==> src/rtl/div.sv <==
// ============================================================================
// div : 32-bit signed restoring divider, one quotient bit per clock.
// Optional DIV_ZERO_EXCEPTION_EN: trap b == 0 at start with a 1-cycle done.
// Revision: 1.0
// ============================================================================
`default_nettype none

module div #(
  parameter int WIDTH = 32
) (
  input  logic             clock,
  input  logic             reset,
  input  logic             start,
  input  logic [WIDTH-1:0] a,
  input  logic [WIDTH-1:0] b,
  output logic             busy,
  output logic             done,
  output logic [WIDTH-1:0] hi,
  output logic [WIDTH-1:0] low,
  output logic             div_zero
);

  localparam int CNT_W = $clog2(WIDTH);
  localparam logic [CNT_W-1:0] LAST_ITER = CNT_W'(WIDTH - 1);

  localparam logic [1:0] S_IDLE = 2'd0;
  localparam logic [1:0] S_RUN  = 2'd1;
  localparam logic [1:0] S_FIX  = 2'd2;

  logic [1:0]       state_q, state_d;
  logic [CNT_W-1:0] cnt_q,   cnt_d;
  logic [WIDTH-1:0] rem_q,   rem_d;
  logic [WIDTH-1:0] quo_q,   quo_d;
  logic [WIDTH-1:0] dvs_q,   dvs_d;
  logic             sa_q,    sa_d;
  logic             sb_q,    sb_d;
  logic             busy_q,  busy_d;
  logic             done_q,  done_d;
  logic [WIDTH-1:0] hi_q,    hi_d;
  logic [WIDTH-1:0] low_q,   low_d;

  logic [WIDTH-1:0] a_mag;
  logic [WIDTH-1:0] b_mag;
  logic [WIDTH:0]   rem_sh;
  logic [WIDTH:0]   diff;
  logic             zero_trap;

  assign a_mag = a[WIDTH-1] ? -a : a;
  assign b_mag = b[WIDTH-1] ? -b : b;

  // The stored remainder is always below the divisor, so 32 bits suffice;
  // only the shifted trial value needs the extra bit.
  assign rem_sh = {rem_q, quo_q[WIDTH-1]};
  assign diff   = rem_sh - {1'b0, dvs_q};

`ifdef DIV_ZERO_EXCEPTION_EN
  logic dz_q, dz_d;

  assign zero_trap = (b == '0);
  assign dz_d      = (state_q == S_IDLE) && start && zero_trap;

  always_ff @(posedge clock or posedge reset) begin
    if (reset) begin
      dz_q <= 1'b0;
    end else begin
      dz_q <= dz_d;
    end
  end

  assign div_zero = dz_q;
`else
  assign zero_trap = 1'b0;
  assign div_zero  = 1'b0;
`endif

  always_comb begin
    state_d = state_q;
    cnt_d   = cnt_q;
    rem_d   = rem_q;
    quo_d   = quo_q;
    dvs_d   = dvs_q;
    sa_d    = sa_q;
    sb_d    = sb_q;
    busy_d  = busy_q;
    done_d  = 1'b0;
    hi_d    = hi_q;
    low_d   = low_q;

    case (state_q)
      S_IDLE: begin
        if (start && zero_trap) begin
          done_d = 1'b1;
          hi_d   = '0;
          low_d  = '0;
        end else if (start) begin
          state_d = S_RUN;
          busy_d  = 1'b1;
          cnt_d   = '0;
          rem_d   = '0;
          quo_d   = a_mag;
          dvs_d   = b_mag;
          sa_d    = a[WIDTH-1];
          sb_d    = b[WIDTH-1];
        end
      end

      S_RUN: begin
        // Dividend bits shift out of quo_q as quotient bits shift in.
        quo_d = {quo_q[WIDTH-2:0], ~diff[WIDTH]};
        rem_d = diff[WIDTH] ? rem_sh[WIDTH-1:0] : diff[WIDTH-1:0];
        cnt_d = cnt_q + CNT_W'(1);
        if (cnt_q == LAST_ITER) begin
          state_d = S_FIX;
        end
      end

      S_FIX: begin
        state_d = S_IDLE;
        busy_d  = 1'b0;
        done_d  = 1'b1;
        low_d   = (sa_q ^ sb_q) ? -quo_q : quo_q;
        hi_d    = sa_q ? -rem_q : rem_q;
      end

      default: begin
        state_d = S_IDLE;
        busy_d  = 1'b0;
      end
    endcase
  end

  always_ff @(posedge clock or posedge reset) begin
    if (reset) begin
      state_q <= S_IDLE;
      cnt_q   <= '0;
      rem_q   <= '0;
      quo_q   <= '0;
      dvs_q   <= '0;
      sa_q    <= 1'b0;
      sb_q    <= 1'b0;
      busy_q  <= 1'b0;
      done_q  <= 1'b0;
      hi_q    <= '0;
      low_q   <= '0;
    end else begin
      state_q <= state_d;
      cnt_q   <= cnt_d;
      rem_q   <= rem_d;
      quo_q   <= quo_d;
      dvs_q   <= dvs_d;
      sa_q    <= sa_d;
      sb_q    <= sb_d;
      busy_q  <= busy_d;
      done_q  <= done_d;
      hi_q    <= hi_d;
      low_q   <= low_d;
    end
  end

  assign busy = busy_q;
  assign done = done_q;
  assign hi   = hi_q;
  assign low  = low_q;

endmodule

`default_nettype wire

==> config.mk <==
export PLATFORM = ihp-sg13g2
export DESIGN_NAME = div
export DESIGN_NICKNAME = d
export VERILOG_FILES = /design/src/rtl/div.sv
export SDC_FILE = /design/constraint.sdc
export NUM_CORES = 1
export LEC_CHECK = 0
export BUFFER_PORTS_ARGS = -buffer_cell sg13g2_buf_2
export CORE_ASPECT_RATIO = 1.75
export CORE_UTILIZATION = 39
export CTS_CLUSTER_DIAMETER = 30
export DETAILED_ROUTE_END_ITERATION = 10
export HOLD_SLACK_MARGIN = 0.03
export PLACE_DENSITY = 0.54
export REMOVE_ABC_BUFFERS = 1
export SYNTH_ARGS = -nofsm -noshare
export SYNTH_HDL_FRONTEND = slang
export SYNTH_SLANG_ARGS = --single-unit
==> constraint.sdc <==
create_clock -name clock -period 4.7 [get_ports clock]
set_clock_uncertainty 0.15 [all_clocks]
set_input_delay 0.94 -clock clock [delete_from_list [all_inputs] [get_ports clock]]
set_output_delay 0.94 -clock clock [all_outputs]
set_load 0.02 [all_outputs]
==> results.py, run 1 <==
metrics = {
    "worst_setup_path": {
        "startpoint_type": "input port",
        "endpoint": "dvs_q[31]$_DFFE_PP0P_",
        "slowest_delay_ns": 0.34,
        "crit_type": "in2reg",
        "crit_arrival_ns": 3.29,
        "startpoint": "b[0]",
        "crit_buf_inv": 1,
        "r2r-start": "quo_q[31]$_DFFE_PP0P_",
        "cp-end-kind": "flip-flop",
        "critPathRequiredTime_ns": 4.73,
        "cp.depth": 12,
        "r2r-end": "rem_q[20]$_DFFE_PP0P_",
        "slowest_stage": "nand3_1",
        "cp_max_fo": 5,
        "reg2reg_setup_slack_ns": 1.50,
        "cpLargestDelayFamily": "simple AND/OR/NAND/NOR gates",
        "cp_common_cell": "nor4_2",
        "crit_chain": "buf_2 > or3_1 > nor4_2 > nand4_1 > nor4_2 > nand3_1 > nor4_2 > nand3_1 > nand2b_1 > or3_1 > nor4_1 > a21o_1",
        "r2r.worst_path.cells": 14,
    },
    "logic_synthesis": {
        "ys_ff_latch": 171,
        "synth_ff_type": "dfrbpq_1",
        "yosysTopAreaCell": "dfrbpq_1",
        "synth_simple_gate_area_share_pct": 23.74,
        "synth_area_um2": 20780,
        "synthDistinctLibCells": 39,
        "yosysSeqAreaShare_pct": 40.31,
        "yosysWarnings": 1,
        "syn_avg_cell_area_um2": 14.48,
        "synth_comb_area_leader": "simple AND/OR/NAND/NOR gates",
        "netlist_top_cells_area": "dfrbpq_1 (40%), o21ai_1 (8.7%), xnor2_1 (7.9%)",
        "synth_compound_area_share_pct": 15.20,
        "syn_inst": 1435,
        "synth_xor_area_share_pct": 12.71,
        "yosysTopAreaCellShare_pct": 40.31,
        "synthMuxAreaShare_pct": 0.4365,
    },
    "pwr": {
        "max-vdd-ir-drop_uv": 22280,
        "intPower_w": 0.005486,
        "power.density_nw_per_um2": 338.3,
        "power_frac_seq_pct": 37.7,
        "p_leak_nw": 1919,
        "p_switching_w": 0.002641,
        "p_comb_share_pct": 36.6,
        "p_sw_share_pct": 32.48,
        "clkPwrFrac_pct": 25.7,
    },
    "clock_tree": {
        "insertion_delay_ns": 0.30,
        "h-tree-depth": 5,
        "hold_buffers": 0,
        "clk_pin_slew_worst_paths_ns": 0.02,
        "cts_buffers": 49,
        "tritoncts": "built",
        "post-cts-setup-buffer-count": 0,
        "cts_sinks": 171,
        "cts-resized-gates": 0,
        "cts_buffer_depth": 3,
        "root_buffer": "buf_16",
    },
    "floorplan": {
        "die_area_um2": 71310,
        "io_pins": 134,
        "tap_cells": 0,
        "die_height_um": 340.4,
        "num_rows": 80,
        "die_w_um": 209.5,
        "core_area_um2": 52690,
        "initial_core_util_pct": 39.44,
    },
    "final_layout": {
        "syn2layout_area_growth_pct": 15.63,
        "fillCellCount": 3261,
        "nNetsFinal": 1687,
        "drive_above_1_share_pct": 12.28,
        "stdcell_area_um2": 24030,
        "diodes": 0,
    },
    "timing": {
        "setup_viol": 0,
        "rsz0062_at_grt": "false",
        "clock.fmax_ghz": 0.3063,
        "relSlewSlack_pct": 79.12,
        "setup_ws_ns": 1.435,
        "tns_ns": 0,
        "period_share_pct": 69.47,
        "holdWs_ns": 0.1257,
        "tightest_slew_ns": 0.5235,
        "final_max_slew_viol_count": 0,
        "fin_crit_ns": 3.265,
        "hold_viol": 0,
        "drv_fanout": 1,
    },
    "grt": {
        "grt_pass1_wl_mm": 72.22,
        "grt_pass1_vias": 10050,
        "grt_max_degree": 17,
        "grt_use_total_pct": 8.846,
        "antenna_found_initial": 0,
        "grt-ovfl-total": 0,
    },
    "hold_path": {
        "hold_class": "reg2reg",
        "hold_depth": 2,
        "hp-start": "hi[6]$_DFFE_PP0P_",
    },
    "flow_run": {
        "maxCapViolations": 0,
    },
    "placement": {
        "post-place-ws_ns": 1.163,
        "place.gp.congestion": 0.5205,
        "placement.cell_area_um2": 21750,
        "portBuffers": 132,
        "dp_hpwl_mm": 37.94,
    },
    "routing": {
        "routed_wl_mm": 47.14,
        "ant_nets": 0,
        "wl_per_cell_um": 28.94,
        "drc": 0,
        "drt_iter0_drc": 723,
        "first_pass_iters": 5,
        "vias": 10300,
        "routed_via_density": 6.325,
    },
    "outcome": {
        "status": "complete, but fails checks",
        "violations": "max-fanout violations",
    },
}
placed cells by master (no fill, tap or decap), types with 37 or more instances in the layout:
cell type,instances
nand3_1,56
dfrbpq_1,171
nand2b_1,37
buf_2,132
o21ai_1,200
xnor2_1,113
buf_1,126
nand2_1,218
buf_16,49
inv_1,88
a21oi_1,49
xor2_1,69
nor2_1,68
power groups by stage:
| stage | registers [W] | logic (W) | clock network [W] |
|---|---|---|---|
| after floorplan | 0.00303 | 0.00216 | 0 |
| after global placement | 0.00307 | 0.00293 | 0 |
| after detailed placement | 0.00307 | 0.00297 | 0 |
| after CTS | 0.00306 | 0.00298 | 0.00212 |
| after global routing | 0.00312 | 0.00333 | 0.00219 |
| final | 0.00306 | 0.00298 | 0.00209 |
logic make-up (layout without fill, tap and decap cells):
kind of cell              after synthesis  after routing
DFF                                   171            171
other                                   1              1
and+or+nand+nor                       556            556
muxes                                   5              5
AOI/OAI and AO/OA                     318            318
buffers and inverters                 202            396
xor gates and xnor gates              182            182
registers in the layout, summed over array words and instances (netlist names):
register and count:
hi 32, quo_q 32, busy 1, state_q 2, done 1, sb_q 1
sa_q 1, low 32, cnt_q 5, rem_q 32, dvs_q 32
synthesized netlist by cell type (5+ instances only):
| library cell | number |
|---|---|
| or4_1 | 12 |
| nand2_1 | 218 |
| nor2b_1 | 35 |
| xor2_1 | 69 |
| or3_1 | 13 |
| xnor2_1 | 113 |
| nand3b_1 | 10 |
| buf_8 | 8 |
| nand2b_1 | 37 |
| buf_4 | 10 |
| buf_1 | 88 |
| inv_1 | 77 |
| and2_1 | 9 |
| o21ai_1 | 200 |
| dfrbpq_1 | 171 |
| nor4_1 | 10 |
| or2_1 | 10 |
| nand4_1 | 21 |
| nor4_2 | 10 |
| mux2_1 | 5 |
| nor3_1 | 31 |
| and3_1 | 5 |
| a21o_1 | 12 |
| a22oi_1 | 22 |
| a21oi_1 | 49 |
| buf_2 | 16 |
| a221oi_1 | 35 |
| nand3_1 | 56 |
| nor2_1 | 68 |
worst min-delay path, cell delays in order (launching register included):
cell	delay (ns)
dfrbpq_1	0.17
nand2_1	0.03
o21ai_1	0.04
cell type report:
| type | count | area, um^2 | share of cell area, % |
|---|---|---|---|
| clock inverters | 11 | 59.88 | 0.2492 |
| inverters | 78 | 426.4 | 1.774 |
| repair buffers | 258 | 2112 | 8.789 |
| multi-input cells | 1061 | 10820 | 45.05 |
| clock buffers | 49 | 2223 | 9.249 |
| tie cells | 1 | 7.258 | 0.03020 |
| flip-flops and latches | 171 | 8377 | 34.86 |
worst min-delay path by stage:
stage	to
after floorplan	cnt_q[3]$_DFFE_PP0P_
after global placement	hi[31]$_DFFE_PP0P_
after detailed placement	hi[6]$_DFFE_PP0P_
after CTS	hi[6]$_DFFE_PP0P_
after global routing	hi[2]$_DFFE_PP0P_
final	hi[6]$_DFFE_PP0P_
stage by stage:
stage / util [%] / total power, W / std cells
3_5_place_dp: 41.27 / 0.006039 / 1569
5_1_grt: 45.61 / 0.008629 / 1629
6_report: 45.61 / 0.008129 / 1629
4_1_cts: 45.61 / 0.008163 / 1629
3_3_place_gp: 41.27 / 0.005994 / 1569
2_1_floorplan: - / 0.005195 / 1311
per-layer routing:
layer	up-vias	global-route usage, %	wire length (um)
Metal1	5350	-	-
Metal2	4709	25.28	28110
Metal3	244	11.44	17370
Metal4	0	0.2646	1667
Metal5	-	0	0
Power figures use the tool's default switching activity.
==> inputs of run 2 (changes only) <==
==> constraint.sdc (replaced) <==
create_clock -name clock -period 3.3 [get_ports clock]
set_clock_uncertainty 0.15 [all_clocks]
set_input_delay 0.66 -clock clock [delete_from_list [all_inputs] [get_ports clock]]
set_output_delay 0.66 -clock clock [all_outputs]
set_load 0.02 [all_outputs]
==> run 2 against run 1 <==
The flow still finishes with violations (max-fanout violations). Combinational power rose by 44%. Sequential share of layout area fell by 0.13 points. Wire length rose by 1.3%. Sequential power rose by 42%. Hold slack barely moved. Die area did not move. Via count rose by 1.2%. Core utilization rose by 0.17 points. Highest routed layer unchanged.
==> results.py, run 2 (synthesis gave the netlist of run 1 again) <==
metrics = {
    "worst_setup_path": {
        "r2r-start": "dvs_q[6]$_DFFE_PP0P_",
        "slowest_stage": "a221oi_1",
        "cp-end-kind": "flip-flop",
        "slowest_delay_ns": 0.31,
        "startpoint": "dvs_q[6]$_DFFE_PP0P_",
        "reg2reg_setup_slack_ns": 0.35,
        "cp_max_fo": 8,
        "crit_type": "reg2reg",
        "crit_arrival_ns": 2.97,
        "critPathRequiredTime_ns": 3.31,
        "startpoint_type": "flip-flop",
        "cp_common_cell": "a221oi_1",
        "crit_chain": "nand2b_2 > a221oi_1 > a221oi_1 > a21oi_1 > nand3_1 > a221oi_1 > or4_2 > a221oi_1 > nor4_2 > buf_2 > buf_2 > nand3_1 > xor2_1 > o21ai_1",
    },
    "routing": {
        "wl_metal3_mm": 17.51,
        "ant_nets": 0,
        "drt_iter0_drc": 526,
        "wl_per_cell_um": 29.15,
        "first_pass_iters": 4,
        "drc": 0,
        "vias": 10430,
        "routed_wl_mm": 47.75,
        "wl_metal4_mm": 2.026,
        "routed_via_density": 6.365,
        "wl_metal2_mm": 28.22,
    },
    "grt": {
        "grt_pass1_wl_mm": 72.42,
        "antenna_found_initial": 0,
        "grt_use_total_pct": 8.922,
        "grt-ovfl-total": 0,
        "grt_max_degree": 17,
        "grt_pass1_vias": 10090,
    },
    "clock_tree": {
        "clk_pin_slew_worst_paths_ns": 0.02,
        "tritoncts": "built",
        "cts-resized-gates": 0,
        "cts_sinks": 171,
        "cts_buffer_depth": 3,
        "h-tree-depth": 5,
        "cts_buffers": 49,
        "hold_buffers": 0,
        "post-cts-setup-buffer-count": 0,
        "root_buffer": "buf_16",
        "insertion_delay_ns": 0.30,
    },
    "timing": {
        "clock.fmax_ghz": 0.3387,
        "relSlewSlack_pct": 84.35,
        "period_share_pct": 89.46,
        "drv_fanout": 1,
        "final_max_slew_viol_count": 0,
        "rsz0062_at_grt": "false",
        "setup_viol": 0,
        "fin_crit_ns": 2.952,
        "hold_viol": 0,
        "setup_ws_ns": 0.3479,
        "tightest_slew_ns": 0.3924,
    },
    "pwr": {
        "p_leak_nw": 1913,
        "max-vdd-ir-drop_uv": 6435,
        "power.density_nw_per_um2": 482.7,
        "power.total_w": 0.01164,
    },
    "floorplan": {
        "die_w_um": 209.5,
        "die_height_um": 340.4,
        "core_area_um2": 52690,
        "num_rows": 80,
        "io_pins": 134,
        "die_area_um2": 71310,
        "tap_cells": 0,
        "initial_core_util_pct": 39.44,
    },
    "hold_path": {
        "hp-start": "hi[4]$_DFFE_PP0P_",
        "hold_class": "reg2reg",
    },
    "outcome": {
        "status": "complete, but fails checks",
        "violations": "max-fanout violations",
    },
    "placement": {
        "dp.cells": 1578,
        "dp_hpwl_mm": 38.41,
        "portBuffers": 132,
        "place.gp.congestion": 0.5331,
        "post-place-ws_ns": 0.1385,
    },
    "final_layout": {
        "diodes": 0,
        "nNetsFinal": 1696,
        "instances_no_fill": 1638,
        "fillCellCount": 3273,
        "multi_input_area_um2": 10820,
        "regArea_um2": 8377,
        "drive_above_1_share_pct": 12.70,
        "final_common_cell": "nand2_1",
        "final_cell_mix": "nand2_1 (218), o21ai_1 (200), dfrbpq_1 (171)",
        "syn2layout_area_growth_pct": 16.06,
    },
    "flow_run": {
        "maxCapViolations": 0,
    },
}
-- run 2: cell types whose count changed in the layout (fill, tap and decap cells not counted), sizes merged --
cell	before	now
buf	307	316
-- run 2: area by class of cell --
type,instances,share of cell area (%)
tie,1,0.03009
multi-input combinational,1061,44.88
clock buffer,49,9.215
clock inverter,11,0.2482
inverter,78,1.768
sequential,171,34.73
timing repair buffer,267,9.132
-- run 2: per-layer routing --
layer / GRT usage, % / up-vias / part of all wire [%]
Metal1: - / 5377 / -
Metal5: 0 / - / 0
Metal2: 25.39 / 4755 / 59
Metal3: 11.52 / 294 / 37
Metal4: 0.4000 / 0 / 4.2
-- run 2: worst paths after layout --
check | depth (start not counted) | to
min in group asynchronous | 3 | rem_q[17]$_DFFE_PP0P_
min | 2 | hi[4]$_DFFE_PP0P_
max reg2reg | 14 | rem_q[0]$_DFFE_PP0P_
max | 14 | rem_q[0]$_DFFE_PP0P_
min reg2reg | 2 | hi[4]$_DFFE_PP0P_
max in group asynchronous | 5 | low[4]$_DFFE_PP0P_
-- run 2: metrics by stage --
| step | cell area [um^2] | hold WS, ns | setup TNS [ns] | utilization, % |
|---|---|---|---|---|
| after floorplan | 19640 | 0.1176 | -106.78 | - |
| after global placement | 21840 | 0.1206 | 0 | 41.45 |
| after detailed placement | 21840 | 0.1249 | 0 | 41.45 |
| after CTS | 24120 | 0.1305 | 0 | 45.78 |
| after global routing | 24120 | 0.1426 | 0 | 45.78 |
| final | 24120 | 0.1259 | 0 | 45.78 |
-- run 2: critical path, delay by kind of cell, from the launching register on --
kind            cells  cell delay [ns]
xor+xnor            1             0.12
buf+inv             2             0.34
compound gates      6             1.02
simple gates        5             0.92
flops               1             0.26
-- run 2: power by group --
| part | switching [W] | internal, W |
|---|---|---|
| clock | 0.000829 | 0.00216 |
| sequential | 0.000555 | 0.00381 |
| combinational | 0.00241 | 0.00189 |
| total | 0.00379 | 0.00785 |
==> inputs of run 3 (changes only) <==
--- a/config.mk
+++ b/config.mk
@@ -12,7 +12,7 @@
 export DETAILED_ROUTE_END_ITERATION = 10
 export HOLD_SLACK_MARGIN = 0.03
 export PLACE_DENSITY = 0.54
-export REMOVE_ABC_BUFFERS = 1
 export SYNTH_ARGS = -nofsm -noshare
 export SYNTH_HDL_FRONTEND = slang
 export SYNTH_SLANG_ARGS = --single-unit
+export TNS_END_PERCENT = 50
==> run 3 against run 2 <==
The run still ends with max-fanout violations unresolved. Clock power hardly changed. Critical path depth up 1. Fmax decreased by 1.2%. Sequential share of layout area is 0.094 points lower. Non-clock buffer count is 8 higher. Largest cell class unchanged.
==> results.py, run 3 (synthesis gave the netlist of run 1 again) <==
metrics = {
    "hold_path": {
        "hold_depth": 2,
        "hold_class": "reg2reg",
    },
    "worst_setup_path": {
        "crit_buf_inv": 4,
        "startpoint": "dvs_q[13]$_DFFE_PP0P_",
        "r2r.worst_path.cells": 15,
        "critPathRequiredTime_ns": 3.32,
        "r2r-start": "dvs_q[13]$_DFFE_PP0P_",
        "reg2reg_setup_slack_ns": 0.31,
        "cp-end-kind": "flip-flop",
        "startpoint_type": "flip-flop",
        "crit_chain": "nand2b_1 > a21oi_1 > inv_1 > a221oi_1 > nand3_1 > buf_4 > a221oi_1 > or4_2 > a221oi_1 > nor4_2 > buf_2 > buf_8 > nand3b_1 > xnor2_1 > o21ai_1",
        "crit_arrival_ns": 3.01,
        "cp_max_fo": 8,
        "slowest_stage": "nor4_2",
        "r2r-end": "rem_q[3]$_DFFE_PP0P_",
        "endpoint": "rem_q[3]$_DFFE_PP0P_",
        "crit_type": "reg2reg",
        "slowest_delay_ns": 0.30,
        "cp_common_cell": "a221oi_1",
        "cpLargestDelayFamily": "compound AO/OA/AOI/OAI gates",
        "cp.depth": 15,
    },
    "grt": {
        "grt_max_degree": 17,
        "top_usage_layer": "Metal2",
        "grt_use_metal3_pct": 11.99,
        "antenna_found_initial": 0,
        "use_metal4_pct": 0.04308,
        "grt_pass1_wl_mm": 71.58,
        "gr-usage-metal2_pct": 24.19,
        "grt-ovfl-total": 0,
        "grt_pass1_vias": 10260,
        "grt_use_total_pct": 8.714,
    },
    "timing": {
        "tightest_slew_ns": 0.4734,
        "rsz0062_at_grt": "false",
        "drv_fanout": 1,
        "relSlewSlack_pct": 81.12,
        "clock.fmax_ghz": 0.3347,
        "fin_crit_ns": 2.987,
        "tns_ns": 0,
        "setup_ws_ns": 0.3126,
        "setup_viol": 0,
        "final_max_slew_viol_count": 0,
        "hold_viol": 0,
        "period_share_pct": 90.53,
    },
    "clock_tree": {
        "post-cts-setup-buffer-count": 0,
        "cts_buffers": 49,
        "hold_buffers": 0,
        "cts_buffer_depth": 3,
        "cts_sinks": 171,
        "h-tree-depth": 5,
        "cts-resized-gates": 0,
        "insertion_delay_ns": 0.30,
        "root_buffer": "buf_16",
        "tritoncts": "built",
        "clk_pin_slew_worst_paths_ns": 0.02,
    },
    "final_layout": {
        "drive_above_1_share_pct": 12.58,
        "diodes": 0,
        "final_common_cell": "nand2_1",
        "finish.utilization_pct": 45.90,
        "instances_no_fill": 1646,
        "final_cell_mix": "nand2_1 (218), o21ai_1 (200), dfrbpq_1 (171)",
        "nNetsFinal": 1704,
        "syn2layout_area_growth_pct": 16.38,
    },
    "floorplan": {
        "io_pins": 134,
        "tap_cells": 0,
        "core_area_um2": 52690,
        "num_rows": 80,
        "die_height_um": 340.4,
        "die_w_um": 209.5,
        "die_area_um2": 71310,
        "initial_core_util_pct": 39.44,
    },
    "routing": {
        "ant_nets": 0,
        "first_pass_iters": 5,
        "routed_via_density": 6.272,
        "wl_metal2_mm": 27.10,
        "wl_metal3_mm": 18.20,
        "drt_iter0_drc": 590,
        "vias": 10320,
        "drc": 0,
        "wl_per_cell_um": 28.20,
        "routed_wl_mm": 46.42,
        "wl_metal4_mm": 1.113,
    },
    "outcome": {
        "violations": "max-fanout violations",
        "status": "complete, but fails checks",
    },
    "pwr": {
        "max-vdd-ir-drop_uv": 5614,
        "power.density_nw_per_um2": 485.2,
        "p_leak_nw": 1912,
    },
    "placement": {
        "dp.cells": 1585,
        "place.gp.congestion": 0.5352,
        "dp_hpwl_mm": 36.92,
        "post-place-ws_ns": 0.1657,
        "portBuffers": 132,
    },
    "logic_synthesis": {
        "syn_nets": 1502,
    },
    "flow_run": {
        "maxCapViolations": 0,
    },
}
-- run 3: cell count changes in the layout (fill, tap and decap cells not counted), sizes merged --
cell  change
buf       +8
-- run 3: through the flow --
step	total power [W]	hold WS, ns	cell area, um^2
2_1_floorplan	0.007777	0.1176	20780
3_3_place_gp	0.008676	0.1216	21890
3_5_place_dp	0.008728	0.1249	21890
4_1_cts	0.01177	0.1307	24170
5_1_grt	0.01244	0.1445	24190
6_report	0.01173	0.1250	24190
-- run 3: worst min-delay path by stage --
stage,start,to,slack [ns]
final,hi[14]$_DFFE_PP0P_,hi[14]$_DFFE_PP0P_,0.13
after global routing,hi[22]$_DFFE_PP0P_,hi[22]$_DFFE_PP0P_,0.14
after CTS,hi[8]$_DFFE_PP0P_,hi[8]$_DFFE_PP0P_,0.13
after detailed placement,hi[8]$_DFFE_PP0P_,hi[8]$_DFFE_PP0P_,0.12
after global placement,hi[7]$_DFFE_PP0P_,hi[7]$_DFFE_PP0P_,0.12
after floorplan,cnt_q[3]$_DFFE_PP0P_,cnt_q[3]$_DFFE_PP0P_,0.12
-- run 3: worst reg2reg max path: cells and delay by family, from the launching register on --
family / cells / stage delay, ns
AND/OR/NAND/NOR: 5 / 0.89
flip-flops: 1 / 0.26
buffers and inverters: 4 / 0.53
XOR/XNOR: 1 / 0.12
AO/OA/AOI/OAI: 5 / 0.91
-- run 3: area by class of cell --
cell class	instances	area [um^2]
clock inverter	11	59.88
multi-input combinational	1061	10820
timing repair buffer	275	2266
clock buffer	49	2223
fill	3257	28500
inverter	78	428.2
tie	1	7.258
sequential	171	8377
-- run 3: layer usage --
metal | share of wire, % | vias up
Metal2 | 58 | 4740
Metal4 | 2.4 | 0
Metal1 | - | 5396
Metal3 | 39 | 187
Metal5 | 0 | -
-- run 3: report_power, final --
part / internal (W) / switching [W]
Sequential: 0.00381 / 0.000530
Combinational: 0.00191 / 0.00249
Clock: 0.00216 / 0.000834
